<file path="src/rtl/claw_axis_sequencer.sv">
// -----------------------------------------------------------------------------
// claw_axis_sequencer
//
// Purpose:
//   Motion controller for the two claw-game stepper axes. After reset it homes
//   both axes against their home switches. Once both are home it turns the
//   debounced button presses into per-axis driver enable and direction. It also
//   tracks each axis position in steps and keeps every axis between the home
//   switch (position 0) and the far soft limit MAX_POS.
//
// Parameters:
//   POS_W         width of each position counter
//   MAX_POS       far soft limit in steps
//   HOME_TIMEOUT  step_tick count allowed for homing before entering FAULT
//
// Ports:
//   clk        in   system clock
//   rst        in   asynchronous reset, active low
//   step_tick  in   one-clk pulse per motor step
//   btn[3:0]   in   [0] ax0 dir, [1] ax0 move, [2] ax1 dir, [3] ax1 move
//   limit[1:0] in   home switches, active high, [n] = axis n at position 0
//   home_req   in   one-clk pulse, request re-home
//   axN_en     out  axis N driver enable
//   axN_dir    out  axis N direction, 1 = away from home, 0 = toward home
//   axN_pos    out  axis N position in steps
//   state[1:0] out  00 HOME, 01 READY, 11 FAULT
//   fault      out  high while in FAULT
//
// Build option:
//   CLAW_HOLD_MODE_EN  undefined: a move-button press toggles the axis run
//                      latch (toggle-lock).
//                      defined: hold-to-run. The run latch follows the move
//                      button level. An axis that got blocked stays stopped
//                      until its button is released and pressed again.
// -----------------------------------------------------------------------------
module claw_axis_sequencer #(
    parameter int POS_W        = 12,
    parameter int MAX_POS      = 1000,
    parameter int HOME_TIMEOUT = 2047
) (
    input  logic             clk,
    input  logic             rst,
    input  logic             step_tick,
    input  logic [3:0]       btn,
    input  logic [1:0]       limit,
    input  logic             home_req,
    output logic             ax0_en,
    output logic             ax0_dir,
    output logic             ax1_en,
    output logic             ax1_dir,
    output logic [POS_W-1:0] ax0_pos,
    output logic [POS_W-1:0] ax1_pos,
    output logic [1:0]       state,
    output logic             fault
);

    localparam int TICK_W = $clog2(HOME_TIMEOUT + 1);
    localparam logic [POS_W-1:0]  POS_MAX   = POS_W'(MAX_POS);
    // Timeout is detected on the tick that would take the counter to HOME_TIMEOUT.
    localparam logic [TICK_W-1:0] TICK_LAST = TICK_W'(HOME_TIMEOUT - 1);

    typedef enum logic [1:0] {
        ST_HOME  = 2'b00,
        ST_READY = 2'b01,
        ST_FAULT = 2'b11
    } state_t;

    state_t            state_reg;
    logic [1:0]        en_reg;
    logic [1:0]        dir_reg;
    logic [1:0]        run_reg;
    logic [POS_W-1:0]  pos_reg [2];
    logic [TICK_W-1:0] tick_cnt_reg;
    logic              fault_reg;
`ifdef CLAW_HOLD_MODE_EN
    logic [1:0]        lock_reg;
    logic [1:0]        lock_next;
`else
    logic [1:0]        move_prev_reg;
`endif

    logic [1:0]        btn_dir;
    logic [1:0]        btn_move;
    logic [1:0]        dir_next;
    logic [1:0]        run_next;
    logic [1:0]        blocked;
    logic [POS_W-1:0]  pos_inc  [2];
    logic [POS_W-1:0]  pos_dec  [2];
    logic [POS_W-1:0]  pos_step [2];
    logic [POS_W-1:0]  pos_next [2];

    // Per-axis next-state logic used while READY.
    generate
        for (genvar gi = 0; gi < 2; gi++) begin : g_axis
            assign btn_dir[gi]  = btn[2*gi];
            assign btn_move[gi] = btn[2*gi+1];

            // Direction may only change on a step boundary or while the axis is idle.
            assign dir_next[gi] = (step_tick || !en_reg[gi]) ? btn_dir[gi] : dir_reg[gi];

            // Steps use the registered enable/direction that the driver actually saw.
            assign pos_inc[gi]  = (pos_reg[gi] >= POS_MAX) ? POS_MAX : pos_reg[gi] + 1'b1;
            assign pos_dec[gi]  = (pos_reg[gi] == '0) ? '0 : pos_reg[gi] - 1'b1;
            assign pos_step[gi] = (step_tick && en_reg[gi])
                                  ? (dir_reg[gi] ? pos_inc[gi] : pos_dec[gi])
                                  : pos_reg[gi];

            // The home switch re-zeroes the axis only when travelling toward it;
            // moving away the switch is still closed for a few steps.
            assign pos_next[gi] = (limit[gi] && !dir_next[gi]) ? '0 : pos_step[gi];

            assign blocked[gi] = dir_next[gi] ? (pos_next[gi] >= POS_MAX)
                                              : (limit[gi] || (pos_next[gi] == '0));

`ifdef CLAW_HOLD_MODE_EN
            assign run_next[gi]  = btn_move[gi] && !lock_reg[gi] && !blocked[gi];
            assign lock_next[gi] = btn_move[gi] && (lock_reg[gi] || blocked[gi]);
`else
            // Blocking overrides a press that arrives in the same clk.
            assign run_next[gi] = !blocked[gi] &&
                                  (run_reg[gi] ^ (btn_move[gi] && !move_prev_reg[gi]));
`endif
        end
    endgenerate

    always_ff @(posedge clk or negedge rst) begin
        if (!rst) begin
            state_reg    <= ST_HOME;
            en_reg       <= 2'b00;
            dir_reg      <= 2'b00;
            run_reg      <= 2'b00;
            pos_reg[0]   <= '0;
            pos_reg[1]   <= '0;
            tick_cnt_reg <= '0;
            fault_reg    <= 1'b0;
`ifdef CLAW_HOLD_MODE_EN
            lock_reg     <= 2'b00;
`else
            move_prev_reg <= 2'b00;
`endif
        end else begin
            // The edge reference tracks the buttons in every state, so a button
            // held through homing does not count as a fresh press.
`ifdef CLAW_HOLD_MODE_EN
            lock_reg <= (state_reg == ST_READY && !home_req) ? lock_next : 2'b00;
`else
            move_prev_reg <= btn_move;
`endif
            case (state_reg)
                ST_HOME: begin
                    run_reg <= 2'b00;
                    for (int i = 0; i < 2; i++) begin
                        en_reg[i] <= !limit[i];
                        if (limit[i]) begin
                            pos_reg[i] <= '0;
                        end else begin
                            dir_reg[i] <= 1'b0;
                        end
                    end
                    if (&limit) begin
                        state_reg    <= ST_READY;
                        tick_cnt_reg <= '0;
                    end else if (home_req) begin
                        tick_cnt_reg <= '0;
                    end else if (step_tick) begin
                        tick_cnt_reg <= tick_cnt_reg + 1'b1;
                        if (tick_cnt_reg >= TICK_LAST) begin
                            state_reg <= ST_FAULT;
                            fault_reg <= 1'b1;
                            en_reg    <= 2'b00;
                        end
                    end
                end

                ST_READY: begin
                    if (home_req) begin
                        // One idle clk with drivers off before homing drive starts.
                        state_reg    <= ST_HOME;
                        run_reg      <= 2'b00;
                        en_reg       <= 2'b00;
                        tick_cnt_reg <= '0;
                    end else begin
                        dir_reg <= dir_next;
                        run_reg <= run_next;
                        en_reg  <= run_next;
                        for (int i = 0; i < 2; i++) begin
                            pos_reg[i] <= pos_next[i];
                        end
                    end
                end

                ST_FAULT: begin
                    en_reg  <= 2'b00;
                    run_reg <= 2'b00;
                    if (home_req) begin
                        state_reg    <= ST_HOME;
                        fault_reg    <= 1'b0;
                        tick_cnt_reg <= '0;
                    end
                end

                default: begin
                    state_reg <= ST_HOME;
                    en_reg    <= 2'b00;
                    run_reg   <= 2'b00;
                end
            endcase
        end
    end

    assign ax0_en  = en_reg[0];
    assign ax1_en  = en_reg[1];
    assign ax0_dir = dir_reg[0];
    assign ax1_dir = dir_reg[1];
    assign ax0_pos = pos_reg[0];
    assign ax1_pos = pos_reg[1];
    assign state   = state_reg;
    assign fault   = fault_reg;

endmodule

</file>
<file path="config.mk">
export PLATFORM = asap7
export DESIGN_NAME = claw_axis_sequencer
export DESIGN_NICKNAME = d
export VERILOG_FILES = /design/src/rtl/claw_axis_sequencer.sv
export SDC_FILE = /design/constraint.sdc
export NUM_CORES = 1
export LEC_CHECK = 0
export BUFFER_PORTS_ARGS = -buffer_cell BUFx2_ASAP7_75t_R
export CAP_MARGIN = 20
export CORE_AREA = 1 1 14 11
export CORNER = TC
export DETAILED_ROUTE_END_ITERATION = 10
export DIE_AREA = 0 0 15 12
export GPL_TIMING_DRIVEN = 1
export PLACE_DENSITY_LB_ADDON = 0.25
export SYNTH_ARGS = -nofsm -noshare
export SYNTH_HDL_FRONTEND = slang
export SYNTH_SLANG_ARGS = --single-unit
</file>
<file path="constraint.sdc">
# times in ps, capacitances in fF
create_clock -name clk -period 510 [get_ports clk]
set_input_delay 76.5 -clock clk [delete_from_list [all_inputs] [get_ports clk]]
set_output_delay 76.5 -clock clk [all_outputs]
set_load 5 [all_outputs]
</file>
==> run_summary.xml, run 1 <==
<?xml version="1.0" encoding="UTF-8"?>
<metrics>
  <group name="place">
    <metric name="place.detailed.instances" unit="">627</metric>
    <metric name="port-buffer-count" unit="">40</metric>
    <metric name="dpl.hpwl" unit="µm">1193</metric>
    <metric name="gp_congestion" unit="">0.5996</metric>
  </group>
  <group name="worst_setup_path">
    <metric name="timing.critical_path.slowest_cell_delay" unit="ps">102</metric>
    <metric name="crit_top_cell" unit="">OR5x1_ASAP7_75t_R</metric>
    <metric name="worstSetupPathType" unit="">flip-flop to flip-flop</metric>
    <metric name="cp.required" unit="ps">565</metric>
    <metric name="slowest_library_cell_on_the_worst_path" unit="">DFFASRHQNx1_ASAP7_75t_R</metric>
    <metric name="worstRegToRegCells" unit="">7</metric>
    <metric name="timing.critical_path.arrival" unit="ps">487</metric>
    <metric name="worst_reg2reg_setup_slack" unit="ps">78</metric>
    <metric name="critical_path.startpoint_type" unit="">flip-flop</metric>
    <metric name="critical_path.reg2reg.startpoint" unit="">ax0_pos[1]</metric>
    <metric name="worst_reg2reg_path_endpoint" unit="">en_reg[0]</metric>
    <metric name="cp_max_fo" unit="">11</metric>
    <metric name="end_kind" unit="">flip-flop</metric>
    <metric name="cp_cell_sequence" unit="">AND5x2, AND4x1, AOI211x1, OA31x2, OR5x1, OR5x1, OA211x2</metric>
  </group>
  <group name="timing">
    <metric name="clock_period_minus_final_worst_setup_slack" unit="ps">432.0</metric>
    <metric name="drv_slew" unit="">0</metric>
    <metric name="setup_violations" unit="">0</metric>
    <metric name="highest_attainable_clock_frequency" unit="GHz">2.315</metric>
    <metric name="finalHoldViolCount" unit="">0</metric>
    <metric name="slew_headroom" unit="%">34.07</metric>
    <metric name="finalCritPeriodShare" unit="%">84.70</metric>
    <metric name="grt_setup_unrepaired" unit="">false</metric>
    <metric name="max_slew.worst_pin.slew" unit="ps">211.0</metric>
    <metric name="hold-worst-slack" unit="ps">19.15</metric>
    <metric name="fin_setup_tns" unit="ps">0</metric>
    <metric name="fin_skew" unit="ps">3.653</metric>
  </group>
  <group name="detailed_routing">
    <metric name="dr.first_iter.drc_count" unit="">220</metric>
    <metric name="drt_pass1_iterations" unit="">4</metric>
    <metric name="drt-m2-wl" unit="µm">602</metric>
    <metric name="drc_errors" unit="">0</metric>
    <metric name="totalWireLength" unit="µm">1567</metric>
    <metric name="route.m4.wl" unit="µm">250</metric>
    <metric name="postRouteAntennaNets" unit="">0</metric>
    <metric name="post_drt_wl_per_cell" unit="µm">2.468</metric>
    <metric name="num_vias" unit="">5479</metric>
    <metric name="avgViaCountPerCell" unit="">8.628</metric>
    <metric name="m3WireLength" unit="µm">688</metric>
  </group>
  <group name="clock_network">
    <metric name="clock-sinks" unit="">46</metric>
    <metric name="htree_num_levels" unit="">2</metric>
    <metric name="clkLatencyLatePin" unit="ps">58</metric>
    <metric name="cts-root-to-sink-buffers" unit="">2</metric>
    <metric name="cts_post_setup_buffers_inserted" unit="">0</metric>
    <metric name="cts_inserted_buffers" unit="">5</metric>
    <metric name="cts-root-buf" unit="">BUFx4_ASAP7_75t_R</metric>
    <metric name="cts_resized" unit="">0</metric>
    <metric name="path_clk_slew" unit="ps">25</metric>
    <metric name="ctsHoldBuffers" unit="">0</metric>
    <metric name="tritoncts" unit="">done</metric>
  </group>
  <group name="logic_synthesis">
    <metric name="avgSynthCellArea" unit="µm²">0.1322</metric>
    <metric name="ys_seq_elements" unit="">46</metric>
    <metric name="post_synthesis_cells" unit="">502</metric>
    <metric name="synth_cell_types" unit="">40</metric>
    <metric name="syn_area" unit="µm²">66.38</metric>
    <metric name="synth-seq-area-share" unit="%">26.27</metric>
    <metric name="yosysWarningCount" unit="">1</metric>
  </group>
  <group name="run">
    <metric name="max-cap-violations" unit="">0</metric>
  </group>
  <group name="power_and_ir_drop">
    <metric name="vdd_ir_drop_max" unit="mV">3.102</metric>
    <metric name="power_density" unit="mW/mm²">11930</metric>
    <metric name="leakage" unit="nW">54.56</metric>
  </group>
  <group name="floorplanning">
    <metric name="die_w" unit="µm">15</metric>
    <metric name="starting_density_of_the_core" unit="%">52.70</metric>
    <metric name="std_cell_rows" unit="">36</metric>
    <metric name="floorplan.die_area" unit="µm²">180.0</metric>
    <metric name="die_y" unit="µm">12</metric>
    <metric name="coreArea" unit="µm²">126.0</metric>
    <metric name="io_pins" unit="">41</metric>
  </group>
  <group name="worst_hold_path">
    <metric name="whs_endpoint" unit="">move_prev_reg[0]</metric>
    <metric name="holdPathStages" unit="">1</metric>
    <metric name="hold_path.startpoint" unit="">btn[1]</metric>
    <metric name="worst_hold_path_type" unit="">input pin to flip-flop</metric>
  </group>
  <group name="finish">
    <metric name="area_growth" unit="%">7.863</metric>
    <metric name="instances_no_fill" unit="">635</metric>
    <metric name="ff_latch_area" unit="µm²">17.44</metric>
    <metric name="drive_above_1_share" unit="%">29.66</metric>
    <metric name="final.fill_count" unit="">676</metric>
    <metric name="area_of_the_multi_input_gates" unit="µm²">43.40</metric>
    <metric name="num_antenna_cells" unit="">0</metric>
    <metric name="final_net_count" unit="">572</metric>
  </group>
  <group name="run_status">
    <metric name="status" unit="">completed</metric>
  </group>
  <group name="global_routing">
    <metric name="first_pass_grt_wire_length" unit="µm">2481</metric>
    <metric name="pin_count_of_the_biggest_net_entering_global_routing" unit="">47</metric>
    <metric name="global_route_usage_sum" unit="%">10.39</metric>
    <metric name="global_route.overflow_total" unit="">0</metric>
    <metric name="grt_pass1_vias" unit="">4694</metric>
  </group>
</metrics>
## worst max-delay path: cells and delay by family, from the launching register on
kind	cells	cell delay, ps
simple gates	4	225
compound gates	3	97
flops	1	102
## area by class of cell
cell class	instances	share of cell area (%)
Tap cell	72	2.932
Sequential cell	46	24.35
Tie cell	46	2.810
Inverter	40	2.484
Timing Repair Buffer	54	5.783
Multi-Input combinational cell	369	60.62
Clock inverter	1	0.1018
Clock buffer	7	0.9163
## report_power, final
part	internal (W)	switching, W	leakage (nW)
sequential	0.000103	0.0000540	6.76
combinational	0.000277	0.000363	47.0
clock	0.0000225	0.0000337	0.810
## cell usage in the layout, fill, tap and decap left out, types with 10 or more instances in the layout
master                   count
AND2x2_ASAP7_75t_R          25
AND3x1_ASAP7_75t_R          20
AND4x1_ASAP7_75t_R          15
AO21x1_ASAP7_75t_R          35
AO221x1_ASAP7_75t_R         13
AO32x1_ASAP7_75t_R          12
AOI21x1_ASAP7_75t_R         12
BUFx2_ASAP7_75t_R           42
BUFx3_ASAP7_75t_R           14
DFFASRHQNx1_ASAP7_75t_R     46
INVx1_ASAP7_75t_R           38
NAND2x1_ASAP7_75t_R         29
NOR2x1_ASAP7_75t_R          10
OA211x2_ASAP7_75t_R         12
OA21x2_ASAP7_75t_R          18
OAI21x1_ASAP7_75t_R         14
OAI22x1_ASAP7_75t_R         14
OR3x1_ASAP7_75t_R           29
OR4x1_ASAP7_75t_R           15
TIEHIx1_ASAP7_75t_R         46
XNOR2x2_ASAP7_75t_R         13
## per-layer routing
metal	up-vias	part of all wire (%)	GRT usage (%)
M5	0	1.5	1.128
M4	54	16	3.155
M7	-	0	0
M2	2988	38	28.60
M3	478	44	18.15
M6	0	0	0
M1	1959	-	-
## cell families (layout without fill, tap and decap cells)
family | after synthesis | in the layout | share of synthesized area (%)
and+or+nand+nor | 184 | 184 | 27.92
buffers and inverters | 86 | 102 | 8.280
other | 1 | 46 | 0.06589
DFF | 46 | 46 | 26.27
xor gates and xnor gates | 19 | 19 | 4.590
AOI/OAI and AO/OA | 166 | 166 | 32.88
## synthesized netlist by cell type
cell,instances,area share (%)
AO211x2_ASAP7_75t_R,7,2.5
BUFx2_ASAP7_75t_R,35,3.8
AO21x1_ASAP7_75t_R,35,4.6
AND5x2_ASAP7_75t_R,2,0.88
OA21x2_ASAP7_75t_R,18,2.8
OR3x1_ASAP7_75t_R,29,3.8
OR5x1_ASAP7_75t_R,9,1.6
BUFx4f_ASAP7_75t_R,1,0.18
AND4x1_ASAP7_75t_R,15,2.3
AO32x1_ASAP7_75t_R,12,2.1
NAND3x1_ASAP7_75t_R,6,1.4
XNOR2x2_ASAP7_75t_R,13,3.1
AO31x2_ASAP7_75t_R,2,0.70
BUFx6f_ASAP7_75t_R,3,0.66
AND5x1_ASAP7_75t_R,8,1.4
XOR2x2_ASAP7_75t_R,6,1.4
INVx2_ASAP7_75t_R,2,0.18
OAI21x1_ASAP7_75t_R,14,2.5
OA33x2_ASAP7_75t_R,1,0.22
NOR2x1_ASAP7_75t_R,10,1.3
AOI221x1_ASAP7_75t_R,6,1.8
OA31x2_ASAP7_75t_R,8,2.6
AO22x1_ASAP7_75t_R,1,0.20
AND2x2_ASAP7_75t_R,25,3.3
AOI22x1_ASAP7_75t_R,2,0.44
OR4x1_ASAP7_75t_R,15,2.3
AO221x1_ASAP7_75t_R,13,2.9
TIEHIx1_ASAP7_75t_R,1,0.066
NAND2x1_ASAP7_75t_R,29,3.8
BUFx3_ASAP7_75t_R,7,0.92
OA211x2_ASAP7_75t_R,12,2.1
OA22x2_ASAP7_75t_R,2,0.44
OAI22x1_ASAP7_75t_R,14,3.1
NOR3x1_ASAP7_75t_R,9,2.2
DFFASRHQNx1_ASAP7_75t_R,46,26
AOI21x1_ASAP7_75t_R,12,2.1
AOI211x1_ASAP7_75t_R,7,1.8
INVx1_ASAP7_75t_R,38,2.5
AND3x1_ASAP7_75t_R,20,2.6
OR2x2_ASAP7_75t_R,7,0.92
## worst max-delay path by stage
stage	slack, ps	cells past startpoint	to	start
6_report	78	7	en_reg[0]	ax0_pos[1]
5_1_grt	69	7	en_reg[0]	ax0_pos[1]
4_1_cts	83	7	en_reg[0]	ax0_pos[1]
3_5_place_dp	81	8	en_reg[0]	step_tick
3_3_place_gp	87	8	en_reg[0]	step_tick
2_1_floorplan	129	8	en_reg[0]	ax0_pos[8]
## metrics by stage
| stage | setup WS [ps] | cell area (µm²) | power, W | util [%] |
|---|---|---|---|---|
| 2_1_floorplan | 129.4 | 68.35 | 0.0007250 | - |
| 3_3_place_gp | 86.76 | 70.87 | 0.0007848 | 56.26 |
| 3_5_place_dp | 81.12 | 70.87 | 0.0007911 | 56.26 |
| 4_1_cts | 82.79 | 71.60 | 0.0008472 | 56.84 |
| 5_1_grt | 68.78 | 71.60 | 0.0008842 | 56.84 |
| 6_report | 78.04 | 71.60 | 0.0008543 | 56.84 |
(Power assumes the default switching activity.)
==> run 2: changes to the inputs <==
Clock period 510 ps to 360 ps, I/O delays scaled along.
==> run 2 against run 1 <==
  * Via count up 8.2%
  * The flow now finishes with violations (setup timing)
  * Highest routed layer unchanged
  * Sequential share of layout area down 2.7 points
  * Largest power group unchanged
  * Sequential power up 23%
  * Largest cell class unchanged
  * Combinational power up 79%
  * Clock power up 67%
  * Flip-flop and latch count unchanged
==> run_summary.xml, run 2 (synthesis gave the netlist of run 1 again) <==
<?xml version="1.0" encoding="UTF-8"?>
<metrics>
  <group name="run_status">
    <metric name="status" unit="">finished, violations left</metric>
    <metric name="violations" unit="">setup timing</metric>
  </group>
  <group name="timing">
    <metric name="highest_attainable_clock_frequency" unit="GHz">2.706</metric>
    <metric name="drv_slew" unit="">0</metric>
    <metric name="fin_setup_tns" unit="ps">-13.51</metric>
    <metric name="clock_period_minus_final_worst_setup_slack" unit="ps">369.5</metric>
    <metric name="setup_violations" unit="">2</metric>
    <metric name="fin_skew" unit="ps">4.309</metric>
    <metric name="min_setup_slack_post_route" unit="ps">-9.496</metric>
    <metric name="max_slew.worst_pin.slew" unit="ps">214.5</metric>
    <metric name="slew_headroom" unit="%">32.96</metric>
    <metric name="finalCritPeriodShare" unit="%">102.6</metric>
    <metric name="finalHoldViolCount" unit="">0</metric>
    <metric name="grt_setup_unrepaired" unit="">true</metric>
  </group>
  <group name="place">
    <metric name="port-buffer-count" unit="">40</metric>
    <metric name="placement.cell_area" unit="µm²">78.09</metric>
    <metric name="dpl.hpwl" unit="µm">1322</metric>
    <metric name="place.detailed.instances" unit="">701</metric>
    <metric name="gp_congestion" unit="">0.6298</metric>
  </group>
  <group name="worst_setup_path">
    <metric name="timing.critical_path.slowest_cell_delay" unit="ps">85</metric>
    <metric name="worstSetupPathType" unit="">flip-flop to flip-flop</metric>
    <metric name="critical_path_buf_inv_count" unit="">2</metric>
    <metric name="timing.critical_path.arrival" unit="ps">425</metric>
    <metric name="cp_cell_sequence" unit="">BUFx3, AOI211x1, BUFx3, AO211x2, OA21x2, AOI221x1, OR4x1, OR4x1, AO32x1</metric>
    <metric name="cp.required" unit="ps">415</metric>
    <metric name="cp_max_fo" unit="">6</metric>
    <metric name="end_kind" unit="">flip-flop</metric>
    <metric name="timing.critical_path.max_delay_family" unit="">compound AO/OA/AOI/OAI gates</metric>
    <metric name="critical_path.startpoint_type" unit="">flip-flop</metric>
    <metric name="slowest_library_cell_on_the_worst_path" unit="">DFFASRHQNx1_ASAP7_75t_R</metric>
  </group>
  <group name="finish">
    <metric name="instances_no_fill" unit="">725</metric>
    <metric name="layout.cell_area.non_filler" unit="µm²">80.64</metric>
    <metric name="layout.cells.most_common" unit="">BUFx3_ASAP7_75t_R</metric>
    <metric name="num_antenna_cells" unit="">0</metric>
    <metric name="drive_above_1_share" unit="%">40.43</metric>
    <metric name="most-common-layout-cells" unit="">89 x BUFx3_ASAP7_75t_R, 46 x DFFASRHQNx1_ASAP7_75t_R, 46 x TIEHIx1_ASAP7_75t_R, 42 x BUFx2_ASAP7_75t_R, 36 x INVx1_ASAP7_75t_R</metric>
    <metric name="area_growth" unit="%">21.48</metric>
    <metric name="final_net_count" unit="">662</metric>
  </group>
  <group name="global_routing">
    <metric name="global_route_usage_sum" unit="%">11.15</metric>
    <metric name="pin_count_of_the_biggest_net_entering_global_routing" unit="">47</metric>
    <metric name="global_route.overflow_total" unit="">0</metric>
    <metric name="first_pass_grt_wire_length" unit="µm">2616</metric>
    <metric name="grt_pass1_vias" unit="">5063</metric>
  </group>
  <group name="power_and_ir_drop">
    <metric name="leakage" unit="nW">71.73</metric>
    <metric name="swShare" unit="%">48.49</metric>
    <metric name="switching_pwr" unit="W">0.0006989</metric>
    <metric name="vdd_ir_drop_max" unit="mV">5.469</metric>
    <metric name="internal-power" unit="W">0.0007423</metric>
    <metric name="clockPowerShare" unit="%">6.5</metric>
    <metric name="power_density" unit="mW/mm²">17870</metric>
    <metric name="logic_pwr_share" unit="%">80.1</metric>
    <metric name="p_seq_share" unit="%">13.4</metric>
  </group>
  <group name="detailed_routing">
    <metric name="totalWireLength" unit="µm">1681</metric>
    <metric name="drt_pass1_iterations" unit="">4</metric>
    <metric name="drc_errors" unit="">0</metric>
    <metric name="dr.first_iter.drc_count" unit="">172</metric>
    <metric name="num_vias" unit="">5926</metric>
    <metric name="postRouteAntennaNets" unit="">0</metric>
    <metric name="avgViaCountPerCell" unit="">8.174</metric>
    <metric name="post_drt_wl_per_cell" unit="µm">2.319</metric>
  </group>
  <group name="clock_network">
    <metric name="cts-root-to-sink-buffers" unit="">2</metric>
    <metric name="clkLatencyLatePin" unit="ps">59</metric>
    <metric name="htree_num_levels" unit="">2</metric>
    <metric name="cts-root-buf" unit="">BUFx4_ASAP7_75t_R</metric>
    <metric name="path_clk_slew" unit="ps">28</metric>
    <metric name="tritoncts" unit="">done</metric>
    <metric name="clock-sinks" unit="">46</metric>
    <metric name="cts_inserted_buffers" unit="">5</metric>
  </group>
  <group name="floorplanning">
    <metric name="floorplan.die_area" unit="µm²">180.0</metric>
    <metric name="io_pins" unit="">41</metric>
    <metric name="starting_density_of_the_core" unit="%">52.70</metric>
    <metric name="coreArea" unit="µm²">126.0</metric>
    <metric name="std_cell_rows" unit="">36</metric>
    <metric name="die_w" unit="µm">15</metric>
    <metric name="die_y" unit="µm">12</metric>
  </group>
  <group name="run">
    <metric name="max-cap-violations" unit="">0</metric>
  </group>
  <group name="worst_hold_path">
    <metric name="worst_hold_path_type" unit="">input pin to flip-flop</metric>
  </group>
</metrics>
==> run 2: cell count changes in the layout (fill, tap and decap cells not counted), moves of 2 or more <==
cell,delta
INVx1_ASAP7_75t_R,-2
BUFx3_ASAP7_75t_R,+75
INVx2_ASAP7_75t_R,+2
BUFx6f_ASAP7_75t_R,+13
==> run 2: cell type report <==
class                           instances  area (µm²)
Inverter                               40       1.808
Tie cell                               46       2.012
Clock inverter                          2      0.1895
Sequential cell                        46       17.44
Multi-Input combinational cell        369       43.64
Clock buffer                            6      0.7144
Tap cell                               72       2.100
Fill cell                             696       45.33
Timing Repair Buffer                  144       12.74
==> run 2: path summary, 6_finish.rpt <==
check | cells after the start | from | endpoint | slack [ps]
min | 2 | btn[1] | move_prev_reg[0] | 11
max in group asynchronous | 1 | rst | ax0_pos[10] | 285
min in group asynchronous | 1 | rst | ax0_pos[4] | 24
max | 9 | ax1_pos[3] | en_reg[1] | -9
min reg2reg | 1 | ax0_pos[8] | ax0_pos[8] | 64
max reg2reg | 9 | ax1_pos[3] | en_reg[1] | -9
==> run 2: timing repair <==
action / CTS / global route
setup buffers: 6 / 8
hold buffers: 2 / 0
gates cloned: 0 / 0
gates resized for setup: 4 / 1
hold endpoints to repair: 2 / 0
pin swaps: 15 / 6
setup endpoints to repair: 3 / 4
==> run 2: per-stage QoR <==
stage                     setup WS, ps  hold WS, ps  util (%)  total power [W]
after detailed placement        -5.395        61.54     61.99         0.001290
after CTS                       -5.752        10.99     63.36         0.001411
after global routing            -17.51        9.220     64.02         0.001485
after floorplan                 -4.391        32.84         -         0.001029
final                           -9.496        11.17     64.02         0.001441
after global placement          -5.425        61.46     61.99         0.001279
==> run 2: power by group through the flow <==
stage                     sequential [W]  combinational (W)   clock, W
after floorplan                 0.000174           0.000855          0
after global placement          0.000196            0.00108          0
after detailed placement        0.000197            0.00109          0
after CTS                       0.000194            0.00112  0.0000951
final                           0.000193            0.00115  0.0000940
after global routing            0.000196            0.00119  0.0000995
==> run 2: layer usage <==
layer | GRT usage [%] | routed length (µm) | vias up
M6 | 0 | 0 | 0
M4 | 2.850 | 258 | 54
M7 | 0 | 0 | -
M5 | 1.579 | 32 | 0
M1 | - | - | 2138
M2 | 30.21 | 629 | 3213
M3 | 20.04 | 760 | 521
==> run 3: changes to the inputs <==
Settings changed: REMOVE_ABC_BUFFERS from default to 1.
==> run 3 against run 2 <==
  * The run still ends with setup timing unresolved
  * Hold slack improved by 0.39 ps
  * Global-route usage down 0.070 points
  * Maximum frequency up 1.6%
  * Count of clock-buffer cells in the layout shrank 1
  * Flip-flop and latch count unchanged
  * Final cell count up 0.69%
  * Register-to-register slack better by 6 ps
  * Clock power fell by 7.7%
  * Wire length increased by 0.42%
  * Largest cell class unchanged
==> run_summary.xml, run 3 (synthesis gave the netlist of run 1 again) <==
<?xml version="1.0" encoding="UTF-8"?>
<metrics>
  <group name="worst_setup_path">
    <metric name="critical_path.startpoint_type" unit="">flip-flop</metric>
    <metric name="timing.critical_path.max_delay_family" unit="">simple AND/OR/NAND/NOR gates</metric>
    <metric name="end_kind" unit="">flip-flop</metric>
    <metric name="cp_cell_sequence" unit="">AND5x2, AND4x2, BUFx6f, OR3x1, AOI221x1, OR4x1, OR4x1, AO32x1</metric>
    <metric name="crit_top_cell" unit="">OR4x1_ASAP7_75t_R</metric>
    <metric name="worst_reg2reg_setup_slack" unit="ps">-4</metric>
    <metric name="cp_max_fo" unit="">5</metric>
    <metric name="timing.critical_path.arrival" unit="ps">420</metric>
    <metric name="cp.required" unit="ps">416</metric>
    <metric name="timing.critical_path.slowest_cell_delay" unit="ps">79</metric>
    <metric name="critical_path_buf_inv_count" unit="">1</metric>
    <metric name="slowest_library_cell_on_the_worst_path" unit="">DFFASRHQNx1_ASAP7_75t_R</metric>
    <metric name="worstSetupPathType" unit="">flip-flop to flip-flop</metric>
  </group>
  <group name="detailed_routing">
    <metric name="num_vias" unit="">5956</metric>
    <metric name="route.m4.wl" unit="µm">249</metric>
    <metric name="totalWireLength" unit="µm">1688</metric>
    <metric name="m3WireLength" unit="µm">788</metric>
    <metric name="postRouteAntennaNets" unit="">0</metric>
    <metric name="drt_pass1_iterations" unit="">4</metric>
    <metric name="avgViaCountPerCell" unit="">8.159</metric>
    <metric name="dr.first_iter.drc_count" unit="">160</metric>
    <metric name="post_drt_wl_per_cell" unit="µm">2.312</metric>
    <metric name="drt-m2-wl" unit="µm">626</metric>
    <metric name="drc_errors" unit="">0</metric>
  </group>
  <group name="timing">
    <metric name="min_setup_slack_post_route" unit="ps">-3.581</metric>
    <metric name="clock_period_minus_final_worst_setup_slack" unit="ps">363.6</metric>
    <metric name="fin_setup_tns" unit="ps">-6.423</metric>
    <metric name="hold-worst-slack" unit="ps">11.56</metric>
    <metric name="fin_skew" unit="ps">5.443</metric>
    <metric name="finalCritPeriodShare" unit="%">101.0</metric>
    <metric name="max_slew.worst_pin.slew" unit="ps">215.8</metric>
    <metric name="drv_slew" unit="">0</metric>
    <metric name="grt_setup_unrepaired" unit="">true</metric>
    <metric name="finalHoldViolCount" unit="">0</metric>
    <metric name="setup_violations" unit="">2</metric>
    <metric name="highest_attainable_clock_frequency" unit="GHz">2.750</metric>
    <metric name="slew_headroom" unit="%">32.55</metric>
  </group>
  <group name="global_routing">
    <metric name="pin_count_of_the_biggest_net_entering_global_routing" unit="">47</metric>
    <metric name="global_route.overflow_total" unit="">0</metric>
    <metric name="global_route_usage_sum" unit="%">11.08</metric>
    <metric name="first_pass_grt_wire_length" unit="µm">2655</metric>
    <metric name="grt_pass1_vias" unit="">5193</metric>
  </group>
  <group name="power_and_ir_drop">
    <metric name="p_seq_share" unit="%">12.8</metric>
    <metric name="clockPowerShare" unit="%">6.0</metric>
    <metric name="switching_pwr" unit="W">0.0006991</metric>
    <metric name="vdd_ir_drop_max" unit="mV">5.198</metric>
    <metric name="power_density" unit="mW/mm²">17890</metric>
    <metric name="power.total" unit="W">0.001451</metric>
    <metric name="internal-power" unit="W">0.0007518</metric>
    <metric name="leakage" unit="nW">72.03</metric>
    <metric name="logic_pwr_share" unit="%">81.2</metric>
    <metric name="swShare" unit="%">48.18</metric>
  </group>
  <group name="floorplanning">
    <metric name="std_cell_rows" unit="">36</metric>
    <metric name="io_pins" unit="">41</metric>
    <metric name="floorplan.die_area" unit="µm²">180.0</metric>
    <metric name="starting_density_of_the_core" unit="%">52.70</metric>
    <metric name="die_w" unit="µm">15</metric>
    <metric name="coreArea" unit="µm²">126.0</metric>
    <metric name="die_y" unit="µm">12</metric>
  </group>
  <group name="clock_network">
    <metric name="clkLatencyLatePin" unit="ps">61</metric>
    <metric name="cts_inserted_buffers" unit="">5</metric>
    <metric name="tritoncts" unit="">done</metric>
    <metric name="clock-sinks" unit="">46</metric>
    <metric name="cts-root-buf" unit="">BUFx4_ASAP7_75t_R</metric>
    <metric name="path_clk_slew" unit="ps">31</metric>
    <metric name="cts-root-to-sink-buffers" unit="">2</metric>
    <metric name="htree_num_levels" unit="">2</metric>
  </group>
  <group name="run">
    <metric name="max-cap-violations" unit="">0</metric>
  </group>
  <group name="run_status">
    <metric name="status" unit="">finished, violations left</metric>
    <metric name="violations" unit="">setup timing</metric>
  </group>
  <group name="place">
    <metric name="placement.cell_area" unit="µm²">78.43</metric>
    <metric name="port-buffer-count" unit="">40</metric>
    <metric name="gp_congestion" unit="">0.5924</metric>
    <metric name="dpl.hpwl" unit="µm">1314</metric>
  </group>
  <group name="worst_hold_path">
    <metric name="worst_hold_path_type" unit="">input pin to flip-flop</metric>
  </group>
  <group name="finish">
    <metric name="layout.cell_area.non_filler" unit="µm²">81.12</metric>
    <metric name="final_net_count" unit="">667</metric>
    <metric name="most-common-layout-cells" unit="">94 x BUFx3_ASAP7_75t_R, 46 x DFFASRHQNx1_ASAP7_75t_R, 46 x TIEHIx1_ASAP7_75t_R, 42 x BUFx2_ASAP7_75t_R, 38 x INVx1_ASAP7_75t_R</metric>
    <metric name="num_antenna_cells" unit="">0</metric>
    <metric name="drive_above_1_share" unit="%">40.58</metric>
    <metric name="area_growth" unit="%">22.20</metric>
    <metric name="layout.cells.most_common" unit="">BUFx3_ASAP7_75t_R</metric>
  </group>
</metrics>
==> run 3: repair_timing <==
action | in CTS | in global routing
hold buffers | 2 | 0
pin swaps | 7 | 11
gates resized for setup | 4 | 3
setup buffers | 8 | 6
endpoints found under the hold margin | 2 | 0
endpoints found under the setup margin | 3 | 3
==> run 3: worst paths after layout <==
kind / start / to / cells past startpoint
max in group asynchronous: rst / tick_cnt_reg[10] / 1
min in group asynchronous: rst / ax0_pos[10] / 1
max: ax1_pos[2] / en_reg[1] / 8
min reg2reg: tick_cnt_reg[6] / tick_cnt_reg[6] / 2
min: btn[1] / move_prev_reg[0] / 2
max reg2reg: ax1_pos[2] / en_reg[1] / 8
==> run 3: stage by stage <==
stage	utilization [%]	instances	setup slack [ps]
5_1_grt	64.40	730	-8.693
2_1_floorplan	-	501	-89.79
4_1_cts	63.90	724	-1.152
3_3_place_gp	62.26	706	-7.149
6_report	64.40	730	-3.581
3_5_place_dp	62.26	706	-7.438
==> run 3: cell type report <==
class                   count  area [µm²]
tie cells                  46       2.012
repair buffers            149       13.15
clock buffers               5      0.5103
flip-flops and latches     46       17.44
clock inverters             3      0.4957
inverters                  40       1.779
well taps                  72       2.100
fillers                   652       44.85
multi-input cells         369       43.64
==> run 3: worst reg2reg max path: stages, from the launching register on <==
cell and delay, ps:
DFFASRHQNx1_ASAP7_75t_R 79, AND5x2_ASAP7_75t_R 49, AND4x2_ASAP7_75t_R 45, BUFx6f_ASAP7_75t_R 22, OR3x1_ASAP7_75t_R 19, AOI221x1_ASAP7_75t_R 27, OR4x1_ASAP7_75t_R 44, OR4x1_ASAP7_75t_R 44
AO32x1_ASAP7_75t_R 30
==> run 3: power by group through the flow <==
stage	Sequential (W)	Combinational, W	Clock (W)
floorplan	0.000234	0.000728	0
global placement	0.000189	0.00111	0
detailed placement	0.000190	0.00112	0
CTS	0.000185	0.00115	0.0000874
global route	0.000188	0.00122	0.0000915
finish	0.000186	0.00118	0.0000868
==> run 3: routing by layer <==
layer | vias to the layer above | part of all wire, % | GRT usage (%)
M5 | 0 | 1.4 | 1.128
M1 | 2149 | - | -
M6 | 0 | 0 | 0
M2 | 3231 | 37 | 29.50
M3 | 532 | 47 | 21.11
M4 | 44 | 15 | 2.285
M7 | - | 0 | 0
